===== config.mk =====
export PLATFORM = ihp-sg13g2
export DESIGN_NAME = traffic_controller_nway
export DESIGN_NICKNAME = d
export VERILOG_FILES = /design/src/rtl/traffic_pkg.sv /design/src/rtl/rr_next_dir.sv /design/src/rtl/traffic_controller_nway.sv
export SDC_FILE = /design/constraint.sdc
export NUM_CORES = 1
export LEC_CHECK = 0
export ABC_AREA = 1
export BUFFER_PORTS_ARGS = -buffer_cell sg13g2_buf_2
export CORE_MARGIN = 25
export CORE_UTILIZATION = 45
export CTS_CLUSTER_SIZE = 7
export DETAILED_ROUTE_END_ITERATION = 10
export SYNTH_ARGS = -nofsm -noshare
export SYNTH_HDL_FRONTEND = slang
export SYNTH_SLANG_ARGS = --single-unit

===== constraint.sdc =====
create_clock -name clk -period 1.6 [get_ports clk]
set_input_delay 0.16 -clock clk [delete_from_list [all_inputs] [get_ports clk]]
set_output_delay 0.16 -clock clk [all_outputs]
set_load 0.05 [all_outputs]

===== src/rtl/traffic_pkg.sv =====
// Shared definitions for the N-way traffic controller: phase encoding and
// the direction-index width rule.
package traffic_pkg;

  typedef enum logic [1:0] {
    PH_ALLRED = 2'b00,
    PH_GREEN  = 2'b01,
    PH_YELLOW = 2'b10
  } phase_e;

  // A direction index is never narrower than one bit, even for two directions.
  function automatic int dir_width(input int n);
    return (n <= 2) ? 1 : $clog2(n);
  endfunction

endpackage


===== src/rtl/rr_next_dir.sv =====
// Round-robin pick of the next direction to serve, scanning upward from the
// active direction and visiting the active direction itself last.
module rr_next_dir
  import traffic_pkg::*;
#(
  parameter  int NUM_DIR = 4,
  localparam int DIR_W   = dir_width(NUM_DIR)
) (
  input  logic [NUM_DIR-1:0] pending,
  input  logic [DIR_W-1:0]   active_dir,
  output logic [DIR_W-1:0]   next_dir,
  output logic               any_other_pending
);

  localparam logic [DIR_W:0] NUM_DIR_X = (DIR_W+1)'(NUM_DIR);

  always_comb begin
    logic [DIR_W:0] idx;
    logic           found;
    found = 1'b0;
    idx   = {1'b0, active_dir} + (DIR_W+1)'(1);
    if (idx >= NUM_DIR_X) idx = idx - NUM_DIR_X;
    // Fixed-time fallback when nothing is waiting.
    next_dir = idx[DIR_W-1:0];
    for (int k = 1; k <= NUM_DIR; k++) begin
      idx = {1'b0, active_dir} + (DIR_W+1)'(k);
      if (idx >= NUM_DIR_X) idx = idx - NUM_DIR_X;
      if (!found && pending[idx[DIR_W-1:0]]) begin
        found    = 1'b1;
        next_dir = idx[DIR_W-1:0];
      end
    end
  end

  assign any_other_pending = |(pending & ~(NUM_DIR'(1) << active_dir));

endmodule


===== src/rtl/traffic_controller_nway.sv =====
// N-direction traffic signal controller: round-robin service of latched
// requests, rest-in-green, yellow/all-red clearance and emergency preemption.
module traffic_controller_nway
  import traffic_pkg::*;
#(
  parameter  int NUM_DIR      = 4,
  parameter  int CNT_W        = 24,
  parameter  int GREEN_TICKS  = 30,
  parameter  int YELLOW_TICKS = 3,
  parameter  int ALLRED_TICKS = 2,
  localparam int DIR_W        = dir_width(NUM_DIR)
) (
  input  logic               clk,
  input  logic               reset,
  input  logic               en,
  input  logic [NUM_DIR-1:0] req,
  input  logic               preempt,
  input  logic [DIR_W-1:0]   preempt_dir,
  output logic [NUM_DIR-1:0] red,
  output logic [NUM_DIR-1:0] yellow,
  output logic [NUM_DIR-1:0] green,
  output logic [DIR_W-1:0]   active_dir,
  output logic [1:0]         phase,
  output logic               phase_start
);

  localparam logic [CNT_W-1:0] G_LAST = CNT_W'(GREEN_TICKS - 1);
  localparam logic [CNT_W-1:0] Y_LAST = CNT_W'(YELLOW_TICKS - 1);
  localparam logic [CNT_W-1:0] A_LAST = CNT_W'(ALLRED_TICKS - 1);

  phase_e             phase_q, phase_n;
  logic [CNT_W-1:0]   cnt_q, cnt_n;
  logic [DIR_W-1:0]   dir_q, dir_n, rr_dir;
  logic [NUM_DIR-1:0] pend_q, pend_n, clr;
  logic               any_other, pre_ok, started_q, ps_q;

  rr_next_dir #(.NUM_DIR(NUM_DIR)) u_rr (
    .pending           (pend_q),
    .active_dir        (dir_q),
    .next_dir          (rr_dir),
    .any_other_pending (any_other)
  );

  // Out-of-range preemption targets are treated as no preemption at all.
  assign pre_ok = preempt && ({1'b0, preempt_dir} < (DIR_W+1)'(NUM_DIR));

  always_comb begin
    phase_n = phase_q;
    cnt_n   = cnt_q;
    dir_n   = dir_q;
    clr     = '0;
    if (en) begin
      case (phase_q)
        PH_GREEN: begin
          if (pre_ok && preempt_dir != dir_q) begin
            phase_n = PH_YELLOW;
            cnt_n   = '0;
          end else if (cnt_q == G_LAST) begin
            // Saturate and re-evaluate each tick while resting or held by preemption.
            if (!pre_ok && any_other) begin
              phase_n = PH_YELLOW;
              cnt_n   = '0;
            end
          end else begin
            cnt_n = cnt_q + CNT_W'(1);
          end
        end
        PH_YELLOW: begin
          if (cnt_q == Y_LAST) begin
            phase_n = PH_ALLRED;
            cnt_n   = '0;
          end else begin
            cnt_n = cnt_q + CNT_W'(1);
          end
        end
        PH_ALLRED: begin
          if (cnt_q == A_LAST) begin
            phase_n = PH_GREEN;
            cnt_n   = '0;
            dir_n   = pre_ok ? preempt_dir : rr_dir;
            clr     = NUM_DIR'(1) << dir_n;
          end else begin
            cnt_n = cnt_q + CNT_W'(1);
          end
        end
        default: begin
          phase_n = PH_ALLRED;
          cnt_n   = '0;
        end
      endcase
    end
  end

  // A request arriving on the clearing edge survives the clear.
  assign pend_n = (pend_q & ~clr) | req;

  always_ff @(posedge clk or posedge reset) begin
    if (reset) begin
      phase_q   <= PH_ALLRED;
      cnt_q     <= '0;
      dir_q     <= '0;
      pend_q    <= '0;
      started_q <= 1'b0;
      ps_q      <= 1'b0;
    end else begin
      phase_q   <= phase_n;
      cnt_q     <= cnt_n;
      dir_q     <= dir_n;
      pend_q    <= pend_n;
      started_q <= 1'b1;
      ps_q      <= !started_q || (phase_n != phase_q);
    end
  end

  for (genvar d = 0; d < NUM_DIR; d++) begin : g_lamp
    assign green[d]  = (phase_q == PH_GREEN)  && (dir_q == DIR_W'(d));
    assign yellow[d] = (phase_q == PH_YELLOW) && (dir_q == DIR_W'(d));
    assign red[d]    = !(green[d] || yellow[d]);
  end

  assign active_dir  = dir_q;
  assign phase       = phase_q;
  assign phase_start = ps_q;

endmodule


== After elaboration in Yosys (flattened, before gate mapping) ==
Index checks and enable logic that the tools add are counted.
Cells by class
  add/sub/neg operators: 9
  magnitude comparators: 8
  eq/ne operators: 11
  shift-type cells: 2
  muxes and demuxes: 35
  bitwise operators: 5
  reduce and logical (&&, ||, !) cells: 32
Operators with widths (count)
  two-way mux 24 bit: 5
  case mux 24 bit (3 select lines): 1
  two-way mux 2 bit: 14
  adder 24 x 1 -> 24 bit (second input constant): 1
  equality test 24 x 1 -> 1 bit (second input constant): 1
  equality test 24 x 2 -> 1 bit (second input constant): 1
  equality test 24 x 5 -> 1 bit (second input constant): 1
  logical AND 1 bit: 13
  >= comparator 3 bit (second input constant): 4
  less-than comparator 2 x 3 -> 1 bit (second input constant): 4
  two-way mux 4 bit: 3
  zero test 1 bit: 9
  bitwise AND 4 bit: 2
  binary-select mux 1 bit (select 2 bit): 4
  NOT 4 bit: 2
  left shift 1 x 2 -> 4 bit (first input constant): 2
  subtractor 2 x 1 -> 2 bit (second input constant): 4
  two-way mux 1 bit: 7
  adder 2 x 2 -> 3 bit (second input constant): 2
  equality test 2 bit (second input constant): 3
  case mux 2 bit (3 select lines): 1
  logical OR 1 bit: 5
  equality test 2 x 1 -> 1 bit (second input constant): 2
  zero test 2 bit: 2
  other kinds (8): 9
Storage, ports and cells
  register bits: 34
  input bits: 10
  output and inout port bits: 17
  word-level logic and storage cells: 108

== Logic depth before layout (Yosys ltp) ==
Gate-level depths: netlist (run 1).
  depth after elaboration: 23
  depth in mapped cells: 16

== Cells and area by module ==
A second synthesis (run 1) with hierarchy kept.
Unflattened totals
  cells, all modules: 322
  area total of the unflattened synthesis: 4022.4 um^2
Modules (own cells, without submodules)
  traffic_controller_nway: times used 1, cells each 266, area each 3561.6 um^2, seq. area each 1665.6 um^2
  rr_next_dir: times used 1, cells each 56, area each 460.9 um^2, seq. area each 0.0 um^2

== Least setup slack after synthesis (run 1) ==
No wires, ideal clock.
  kind: register -> output
  from: register phase_q[0], in the netlist phase[0]
  to: output red[0]
  arrival time: 1.294 ns
  setup slack: 0.146 ns
  cell stages (with the launch flop): 6
  cell sequence: dfrbpq_1 > inv_1 > nor2_1 > inv_1 > nor2b_1 > nor2_1
Between the ends
  word-level cells in the longest chain between the ends: 4
  elaborated cells between the ends (all ways): 6
  classes of those cells: 2 x eq/ne; 4 x reduce/logical
Ends and longest elaborated chain
  start, declared: RTL line traffic_controller_nway.sv:31  | phase_e phase_q, phase_n;
  start signal, assigned: RTL line traffic_controller_nway.sv:106  | phase_q <= phase_n;
  equality test 2 x 1 -> 1 bit: RTL line traffic_controller_nway.sv:116  | assign green[d] = (phase_q == PH_GREEN) && (dir_q == DIR_W'(d));
  logical AND 1 bit: RTL line traffic_controller_nway.sv:116
  via green[0]: RTL line traffic_controller_nway.sv:21  | output logic [NUM_DIR-1:0] green,
  logical OR 1 bit: RTL line traffic_controller_nway.sv:118  | assign red[d] = !(green[d] || yellow[d]);
  zero test 1 bit: RTL line traffic_controller_nway.sv:118
  end, declared: RTL line traffic_controller_nway.sv:19  | output logic [NUM_DIR-1:0] red,
The timed path passes the listed nets, and every way through them passes these cells.

== Worst setup path in the final report (run 1) ==
  from: register dir_q[0], in the netlist active_dir[0]
  to: register cnt_q[16]
Between the ends
  word-level cells in the longest chain between the ends: 7
  elaborated cells between the ends (all ways): 11
  classes of those cells: 2 x eq/ne; 1 x shift; 2 x mux; 2 x bitwise; 4 x reduce/logical
Ends and longest elaborated chain
  start, declared: RTL line traffic_controller_nway.sv:33  | logic [DIR_W-1:0] dir_q, dir_n, rr_dir;
  start signal, assigned: RTL line traffic_controller_nway.sv:108  | dir_q <= dir_n;
  left shift 1 x 2 -> 4 bit: RTL line rr_next_dir.sv:35  | assign any_other_pending = |(pending & ~(NUM_DIR'(1) << active_dir));
  NOT 4 bit: RTL line rr_next_dir.sv:35
  bitwise AND 4 bit: RTL line rr_next_dir.sv:35
  OR reduction 4 bit: RTL line rr_next_dir.sv:35
  logical AND 1 bit: RTL line traffic_controller_nway.sv:60  | if (!pre_ok && any_other) begin
  != test 4 bit (no source line)
  AND reduction 2 bit (no source line)
  end signal, assigned: RTL line traffic_controller_nway.sv:107  | cnt_q <= cnt_n;
  end, declared: RTL line traffic_controller_nway.sv:32  | logic [CNT_W-1:0] cnt_q, cnt_n;
Parallel ways exist; a longest one is shown, timed or not.
A chain may end at the register's enable or synchronous reset.

==> flow_summary.ini, run 1 <==
[status]
status = finished clean

[timing]
worstMarginPinSlew_ns = 0.227
maxSlewViolCount = 0
hold_ws_ns = 0.0964
fin_crit_ns = 1.45
clock_skew_ns = 0.00359
hold_viol_final = 0
max_slew_margin_pct = 90.9
fin_crit_sh_pct = 90.9
setup_tns_ns = 0
fmax_mhz = 688
fanout_violations = 0
finalSetupViolations = 0

[hold_path]
whs_path_depth = 3
min_from = req[1]
whs_endpoint = pend_q[1]
hold_class = in -> reg

[clock_tree]
cts_sinks = 34
cts-root-buf = buf_4
cts-buffers-inserted = 9
cts_hold_buf = 0
insertion_delay_ns = 0.22
cts_tree = done
clk_pin_slew_ns = 0.04
clockBufferDepth = 2
cts_max_level = 3

[power]
p_per_area_nw_per_um2 = 617
power.switching_mw = 0.954
power_mw = 2.75
p_comb_share_pct = 36.3
leakagePower_nw = 268
switching_share_pct = 34.7
p_int_mw = 1.79
pwr-share-clk_pct = 15.2
p_seq_share_pct = 48.4
vdd_drop_max_uv = 6310

[logic_synthesis]
ys_ff_latch = 34
syn_area_per_cell_um2 = 12.7
synth_cells = 315
synthesis.nets = 325
yosysTopAreaCellShare_pct = 41.7
synthFlopType = dfrbpq_1
yosysSeqAreaShare_pct = 41.7
yosys.area.top_type = dfrbpq_1
ys.warnings.count = 1
synth_cell_types = 27
syn_area_um2 = 3990
synth.area.top_cells = dfrbpq_1 42%, nand2_1 14%, nor2_1 8.0%, inv_1 5.5%, a21oi_1 4.8%

[setup_path]
path_class = reg -> reg
critPathLaunchType = flip-flop
reg2reg_from = active_dir[0]
critPathMaxFanout = 8
worstPathArrival_ns = 1.55
cp.required_ns = 1.70
reg2reg_to = cnt_q[16]
critPathCaptureType = flip-flop
r2r_slack_ns = 0.15
rr_worst_depth = 13

[cells_and_area]
fin_nets = 375
diodes = 0
final_cell_mix = 77 x nand2_1, 46 x inv_1, 44 x nor2_1, 32 x dfrbpq_1, 28 x buf_2
layout_commonest_cell = nand2_1
layout.filler_cells = 518
drive_above_1_share_pct = 16.0
syn_to_final_growth_pct = 11.5

[detailed_routing]
via_count = 2047
antenna_left = 0
wl_mm = 7.31
detail_route.vias_per_cell = 5.55
wl_per_cell_um = 19.8
drc = 0
dr.pass1.iters = 4
drtIter0Drc = 90

[global_routing]
antenna_found_initial = 0
grt_pass1_vias = 2080
grt_pass1_wl_mm = 12.1
grt_remaining_overflow = 0
grt_usage_pct = 5.00
grt_max_degree = 9

[placed_design]
portBuffers = 26
gp_congestion = 0.553
hpwl_mm = 5.87

[floorplan]
core_area_um2 = 8490
die_x_um = 144
ios = 27
die_area_um2 = 20800
dieHeight_um = 144
row_count = 24
n_tap_cell = 0
start_util_pct = 47.0

[flow_run]
cap_violations = 0
[layer usage]
| layer | global-route usage (%) | up-vias | wire, um | share of wire [%] |
|---|---|---|---|---|
| Metal1 | - | 1132 | - | - |
| Metal2 | 12.3 | 885 | 3840 | 53 |
| Metal3 | 8.13 | 30 | 3370 | 46 |
| Metal4 | 0 | 0 | 100 | 1.4 |
| Metal5 | 0 | - | 0 | 0 |
[synthesized netlist by cell type (3+ instances only)]
library cell   n
nor2b_1        9
nor3_2         4
nand4_1        6
xnor2_1        3
a21oi_1       21
nor2_1        44
dfrbpq_1      34
nor3_1        10
nand2_1       77
nor2_2         6
buf_8          3
inv_1         40
inv_2          3
nand2b_1       9
nand3_1       20
o21ai_1       11
[kinds of logic (layout without fill, tap and decap cells)]
kind of cell	after synthesis	count (layout)	share of synthesized area [%]
XOR/XNOR	3	3	1.09
other	1	1	0.182
flip-flops	34	34	41.7
buffers and inverters	47	101	8.05
AND/OR/NAND/NOR	194	194	40.5
AO/OA/AOI/OAI	36	36	8.50
[sequential cells by signal, summed over array words and instances, names as in the netlist]
name	count
active_dir	2
cnt_q	24
pend_q	4
phase	2
phase_start	1
started_q	1
[through the flow]
step	instances	util (%)	setup slack, ns	cell area, um^2
after CTS	363	51.8	0.0540	4400
after global placement	348	49.9	0.126	4240
after floorplan	315	-	0.146	3990
final	369	52.4	0.146	4450
after global routing	369	52.4	-0.00191	4450
after detailed placement	348	49.9	0.0743	4240
[repair_timing]
item	in CTS	in global routing
endpoints found under the setup margin	0	18
resized for setup	0	3
setup buffers	0	6
[final cells by class]
cell class	instances	area, um^2	share of cell area [%]
repair buffers	42	363	8.15
tie cells	1	7.26	0.163
flip-flops and latches	34	1670	37.5
clock buffers	9	131	2.94
clock inverters	6	32.7	0.734
multi-input cells	233	2000	44.9
inverters	44	250	5.63
[how the worst max path moves through the flow]
stage          slack, ns         to  cells after the start     startpoint
6_report            0.15  cnt_q[16]                     13  active_dir[0]
5_1_grt           -0.002  cnt_q[23]                      9       cnt_q[2]
4_1_cts             0.05  cnt_q[16]                     13  active_dir[0]
3_5_place_dp        0.07  cnt_q[16]                     13  active_dir[0]
3_3_place_gp        0.13  pend_q[2]                     14  active_dir[1]
2_1_floorplan       0.15     red[0]                      5       phase[0]
[critical path: stages (launching register included)]
cell and delay [ns]:
dfrbpq_2 0.22, buf_2 0.13, nand2_1 0.04, nand2_1 0.07
nor2_1 0.09, nand2_1 0.06, nand2_1 0.05, nand3_1 0.15
nand2_2 0.12, nor2_2 0.09, inv_4 0.05, buf_4 0.11
nand2_1 0.06, a21oi_1 0.07
[power groups by stage]
stage | sequential (mW) | combinational (mW) | clock (mW)
after floorplan | 1.39 | 0.732 | 0
after global placement | 1.34 | 0.981 | 0
after detailed placement | 1.34 | 0.986 | 0
after CTS | 1.33 | 0.990 | 0.431
after global routing | 1.34 | 1.11 | 0.470
final | 1.33 | 0.999 | 0.419
No activity file was read; power rests on OpenSTA's default activity.
==> run 2: changes to the inputs <==
PLACE_DENSITY = 0.76   (was unset)
RECOVER_POWER = 100   (was unset)
clock period = 1.4 ns   (was 1.6 ns; I/O delays follow)
==> run 2 against run 1 <==
  * Maximum frequency grew 6.1%
  * Non-clock buffer count grew 31
  * Clock-buffer cell count is the same
  * Largest power group unchanged
==> flow_summary.ini, run 2 (synthesized netlist as in run 1, its figures left out) <==
[setup_path]
r2r_slack_ns = 0.03
max_stage_delay_ns = 0.25
rr_worst_depth = 8
critPathMaxFanout = 8
reg2reg_from = active_dir[1]
worstPathCellList = xnor2_1 -> nand2_2 -> a21oi_2 -> nand3_1 -> nand2_2 -> inv_1 -> nand4_1 -> and3_1
critPathLaunchType = flip-flop
critPathSlowestCell = dfrbpq_2
path_class = reg -> reg
critPathCaptureType = flip-flop
worstPathArrival_ns = 1.47
reg2reg_to = cnt_q[9]
cp.required_ns = 1.50
cp_common_cell = nand2_2
crit_family = simple AND/OR/NAND/NOR gates
path_buf_inv = 1

[timing]
fin_crit_ns = 1.37
maxSlewViolCount = 0
clock_skew_ns = 0.00591
max_slew_margin_pct = 91.0
hold_ws_ns = 0.0759
finalSetupViolations = 0
worstMarginPinSlew_ns = 0.225
fanout_violations = 0
fmax_mhz = 729
rsz0062_at_grt = yes
fin_crit_sh_pct = 97.9
worst_slack_ns = 0.0291
hold_viol_final = 0

[detailed_routing]
drtIter0Drc = 144
detail_route.vias_per_cell = 5.53
antenna_left = 0
wl_per_cell_um = 19.5
via_count = 2211
wl_mm = 7.79
dr.pass1.iters = 4
drc = 0

[clock_tree]
insertion_delay_ns = 0.22
cts_hold_buf = 0
cts_sinks = 34
cts-root-buf = buf_4
clk_pin_slew_ns = 0.04
clockBufferDepth = 2
cts_max_level = 3
cts-buffers-inserted = 9
cts_tree = done

[hold_path]
min_from = req[2]
whs_path_depth = 2
hold_class = in -> reg
whs_endpoint = pend_q[2]

[floorplan]
row_count = 24
dieHeight_um = 144
start_util_pct = 47.0
die_area_um2 = 20800
die_x_um = 144
ios = 27
core_area_um2 = 8490
n_tap_cell = 0

[placed_design]
placed_area_um2 = 4380
gp_congestion = 0.549
dpl_worst_slack_ns = -0.0130
portBuffers = 26
hpwl_mm = 5.98

[global_routing]
grt_max_degree = 9
metal4_usage_pct = 0.129
grt.metal2_usage_pct = 12.9
grt_use_metal3_pct = 7.77
grt_remaining_overflow = 0
busiest_layer = Metal2
grt_pass1_vias = 2143
grt_usage_pct = 5.05
antenna_found_initial = 0
grt_pass1_wl_mm = 12.3

[cells_and_area]
regMostFlops = cnt_q
drive_above_1_share_pct = 24.0
top_regs = cnt_q x24, pend_q x4
layout_commonest_cell = nand2_1
fin_area_um2 = 4830
syn_to_final_growth_pct = 21.0
diodes = 0
fin_nets = 406
final_cell_mix = 65 x nand2_1, 45 x inv_1, 43 x buf_1, 32 x nor2_1, 26 x buf_2
largest_reg_flops = 24

[status]
status = finished clean

[power]
power_mw = 3.39
leakagePower_nw = 249
p_seq_share_pct = 45.1
vdd_drop_max_uv = 7690
pwr-share-clk_pct = 14.4
p_int_mw = 2.18
p_per_area_nw_per_um2 = 702
p_comb_share_pct = 40.4
power.switching_mw = 1.21
switching_share_pct = 35.6

[flow_run]
cap_violations = 0
[run 2: power by group through the flow]
| stage | Clock [mW] | Combinational, mW | Sequential (mW) |
|---|---|---|---|
| 2_1_floorplan | 0 | 0.849 | 1.59 |
| 4_1_cts | 0.500 | 1.20 | 1.52 |
| 3_5_place_dp | 0 | 1.20 | 1.53 |
| 6_report | 0.489 | 1.37 | 1.53 |
| 3_3_place_gp | 0 | 1.18 | 1.53 |
| 5_1_grt | 0.542 | 1.51 | 1.54 |
[run 2: layer usage]
metal,wire length (um),vias to the layer above
Metal1,-,1198
Metal2,4360,980
Metal5,0,-
Metal3,3250,33
Metal4,182,0
[run 2: what timing repair did]
action / in CTS / in global routing
pin swaps: 0 / 21
setup buffers: 0 / 21
hold endpoints to repair: 0 / 0
gates resized for setup: 1 / 39
setup endpoints to repair: 7 / 24
[run 2: metrics by stage]
step           cells  utilization [%]  setup TNS (ns)
2_1_floorplan    315                -         -0.0565
3_3_place_gp     364             51.6               0
3_5_place_dp     364             51.6         -0.0244
4_1_cts          379             53.5               0
5_1_grt          400             56.9          -0.473
6_report         400             56.9               0
[run 2: final cells by class]
cell class / instances / area (um^2)
Fill cell: 506 / 3660
Inverter: 44 / 252
Clock buffer: 9 / 131
Sequential cell: 34 / 1690
Timing Repair Buffer: 73 / 624
Tie cell: 1 / 7.26
Multi-Input combinational cell: 233 / 2100
Clock inverter: 6 / 32.7
[run 2: worst max path at each step]
stage / startpoint / endpoint / slack (ns) / depth (start not counted)
after detailed placement: active_dir[1] / pend_q[3] / -0.01 / 14
after CTS: cnt_q[1] / cnt_q[23] / 0.02 / 9
after global routing: pend_q[0] / cnt_q[3] / -0.05 / 11
after global placement: cnt_q[1] / cnt_q[23] / 0.01 / 9
after floorplan: phase[1] / red[0] / -0.01 / 5
final: active_dir[1] / cnt_q[9] / 0.03 / 8
==> run 3: changes to the inputs <==
--- a/config.mk
+++ b/config.mk
@@ -7,9 +7,10 @@
 export LEC_CHECK = 0
 export ABC_AREA = 1
-export BUFFER_PORTS_ARGS = -buffer_cell sg13g2_buf_2
+export BUFFER_PORTS_ARGS = -buffer_cell sg13g2_buf_4
 export CORE_MARGIN = 25
 export CORE_UTILIZATION = 45
 export CTS_CLUSTER_SIZE = 7
 export DETAILED_ROUTE_END_ITERATION = 10
+export HOLD_SLACK_MARGIN = 0.05
 export PLACE_DENSITY = 0.76
 export RECOVER_POWER = 100
==> constraint.sdc (replaced) <==
create_clock -name clk -period 1.4 [get_ports clk]
set_input_delay 0.28 -clock clk [delete_from_list [all_inputs] [get_ports clk]]
set_output_delay 0.28 -clock clk [all_outputs]
set_load 0.05 [all_outputs]
==> run 3 against run 2 <==
  * Largest power group is now combinational cells
  * Core utilization grew 5.3 points
  * Critical endpoint is now cnt_q[19]
  * Register-to-register slack improved by 0.02 ns
  * Setup slack better by 0.017 ns
  * Sequential power is essentially flat
  * Highest routed layer unchanged
  * Combinational power grew 17%
==> flow_summary.ini, run 3 (synthesized netlist as in run 1, its figures left out) <==
[setup_path]
critPathMaxFanout = 4
path_class = reg -> reg
critPathLaunchType = flip-flop
cp.required_ns = 1.48
critPathCaptureType = flip-flop
worstPathArrival_ns = 1.44

[status]
status = finished clean

[timing]
fin_crit_ns = 1.35
hold_ws_ns = 0.221
max_slew_margin_pct = 90.4
clock_skew_ns = 0.00297
worstMarginPinSlew_ns = 0.241
fin_crit_sh_pct = 96.7
rsz0062_at_grt = yes
finalSetupViolations = 0
fmax_mhz = 739
maxSlewViolCount = 0
hold_viol_final = 0
fanout_violations = 0

[global_routing]
grt_pass1_vias = 2183
grt_usage_pct = 4.94
grt_pass1_wl_mm = 12.2
grt_max_degree = 9
antenna_found_initial = 0
grt_remaining_overflow = 0

[detailed_routing]
antenna_left = 0
drc = 0
via_count = 2342
dr.pass1.iters = 4
wl_per_cell_um = 19.4
wl_mm = 8.23
detail_route.vias_per_cell = 5.52
drtIter0Drc = 158

[power]
p_seq_share_pct = 42.3
power.switching_mw = 1.27
pwr-share-clk_pct = 13.4
p_comb_share_pct = 44.3
vdd_drop_max_uv = 4710
p_int_mw = 2.33
leakagePower_nw = 233
p_per_area_nw_per_um2 = 682
power_mw = 3.60
switching_share_pct = 35.2

[cells_and_area]
final_cells = 424
diodes = 0
layout.filler_cells = 459
syn_to_final_growth_pct = 32.1
multi_input_area_um2 = 2190
final_cell_mix = 67 x buf_1, 54 x nand2_1, 44 x inv_1, 33 x buf_4
largest_reg_flops = 24
regMostFlops = cnt_q
top_regs = cnt_q x24, pend_q x4
drive_above_1_share_pct = 29.5
fin_nets = 430
fin_area_um2 = 5270
regArea_um2 = 1700
layout_commonest_cell = buf_1

[floorplan]
start_util_pct = 47.0
n_tap_cell = 0
row_count = 24
core_area_um2 = 8490
dieHeight_um = 144
ios = 27
die_area_um2 = 20800
die_x_um = 144

[clock_tree]
cts-root-buf = buf_4
cts_hold_buf = 0
cts_max_level = 3
cts_sinks = 34
clk_pin_slew_ns = 0.04
insertion_delay_ns = 0.22
cts-buffers-inserted = 9
cts_tree = done
clockBufferDepth = 2

[placed_design]
gp_congestion = 0.541
dp.cells = 369
hpwl_mm = 5.83
placed_area_um2 = 4560
portBuffers = 26

[hold_path]
hold_class = in -> reg

[flow_run]
cap_violations = 0
-- run 3: cell count changes in the layout (fill, tap and decap cells not counted), sizes merged --
cell and delta:
buf +23, dlygate4sd2 +1
-- run 3: layer usage --
layer | track usage [%] | vias to the layer above | routed length (um)
Metal1 | - | 1240 | -
Metal2 | 12.1 | 1044 | 4450
Metal3 | 8.08 | 58 | 3470
Metal4 | 0 | 0 | 311
Metal5 | 0 | - | 0
-- run 3: worst paths after layout --
check | cells past startpoint | to | slack, ns | start
min in group asynchronous | 2 | cnt_q[20] | 0.53 | reset
hold / removal | 2 | pend_q[2] | 0.22 | req[2]
hold reg to reg | 2 | cnt_q[18] | 0.31 | cnt_q[18]
setup reg to reg | 10 | cnt_q[19] | 0.05 | cnt_q[0]
max in group asynchronous | 3 | cnt_q[1] | 0.56 | reset
setup / recovery | 10 | cnt_q[19] | 0.05 | cnt_q[0]
-- run 3: power groups by stage --
stage          registers (mW)  clock network [mW]  logic [mW]
3_3_place_gp             1.53                   0        1.27
2_1_floorplan            1.59                   0       0.849
6_report                 1.52               0.482        1.60
5_1_grt                  1.53               0.547        1.75
3_5_place_dp             1.53                   0        1.30
4_1_cts                  1.51               0.499        1.30
-- run 3: area by class of cell --
| type | instances | share of cell area [%] |
|---|---|---|
| clock inverter | 6 | 0.619 |
| tie | 1 | 0.138 |
| clock buffer | 9 | 2.48 |
| multi-input combinational | 233 | 41.6 |
| timing repair buffer | 97 | 18.2 |
| sequential | 34 | 32.2 |
| inverter | 44 | 4.82 |
-- run 3: critical path, stage by stage, from the launching register on --
cell	delay (ns)
dfrbpq_2	0.21
nand3_1	0.15
nor2_2	0.11
nand4_1	0.12
nor2_2	0.09
nand3_1	0.14
buf_1	0.11
buf_1	0.06
nor2_1	0.09
nor2_1	0.06
nor3_1	0.09
-- run 3: stage by stage --
step           worst slack (ns)   TNS, ns  utilization, %
3_3_place_gp             0.0220         0            53.7
5_1_grt                 -0.0838    -0.997            62.1
4_1_cts                0.000467         0            55.7
2_1_floorplan            -0.155    -0.616               -
3_5_place_dp           -0.00325  -0.00325            53.7
6_report                 0.0460         0            62.1
-- run 3: repair_timing --
action	4_1_cts	5_1_grt
pin swaps	1	24
setup buffers	1	39
resized for setup	1	71
setup endpoints to repair	4	39
cloned	0	0
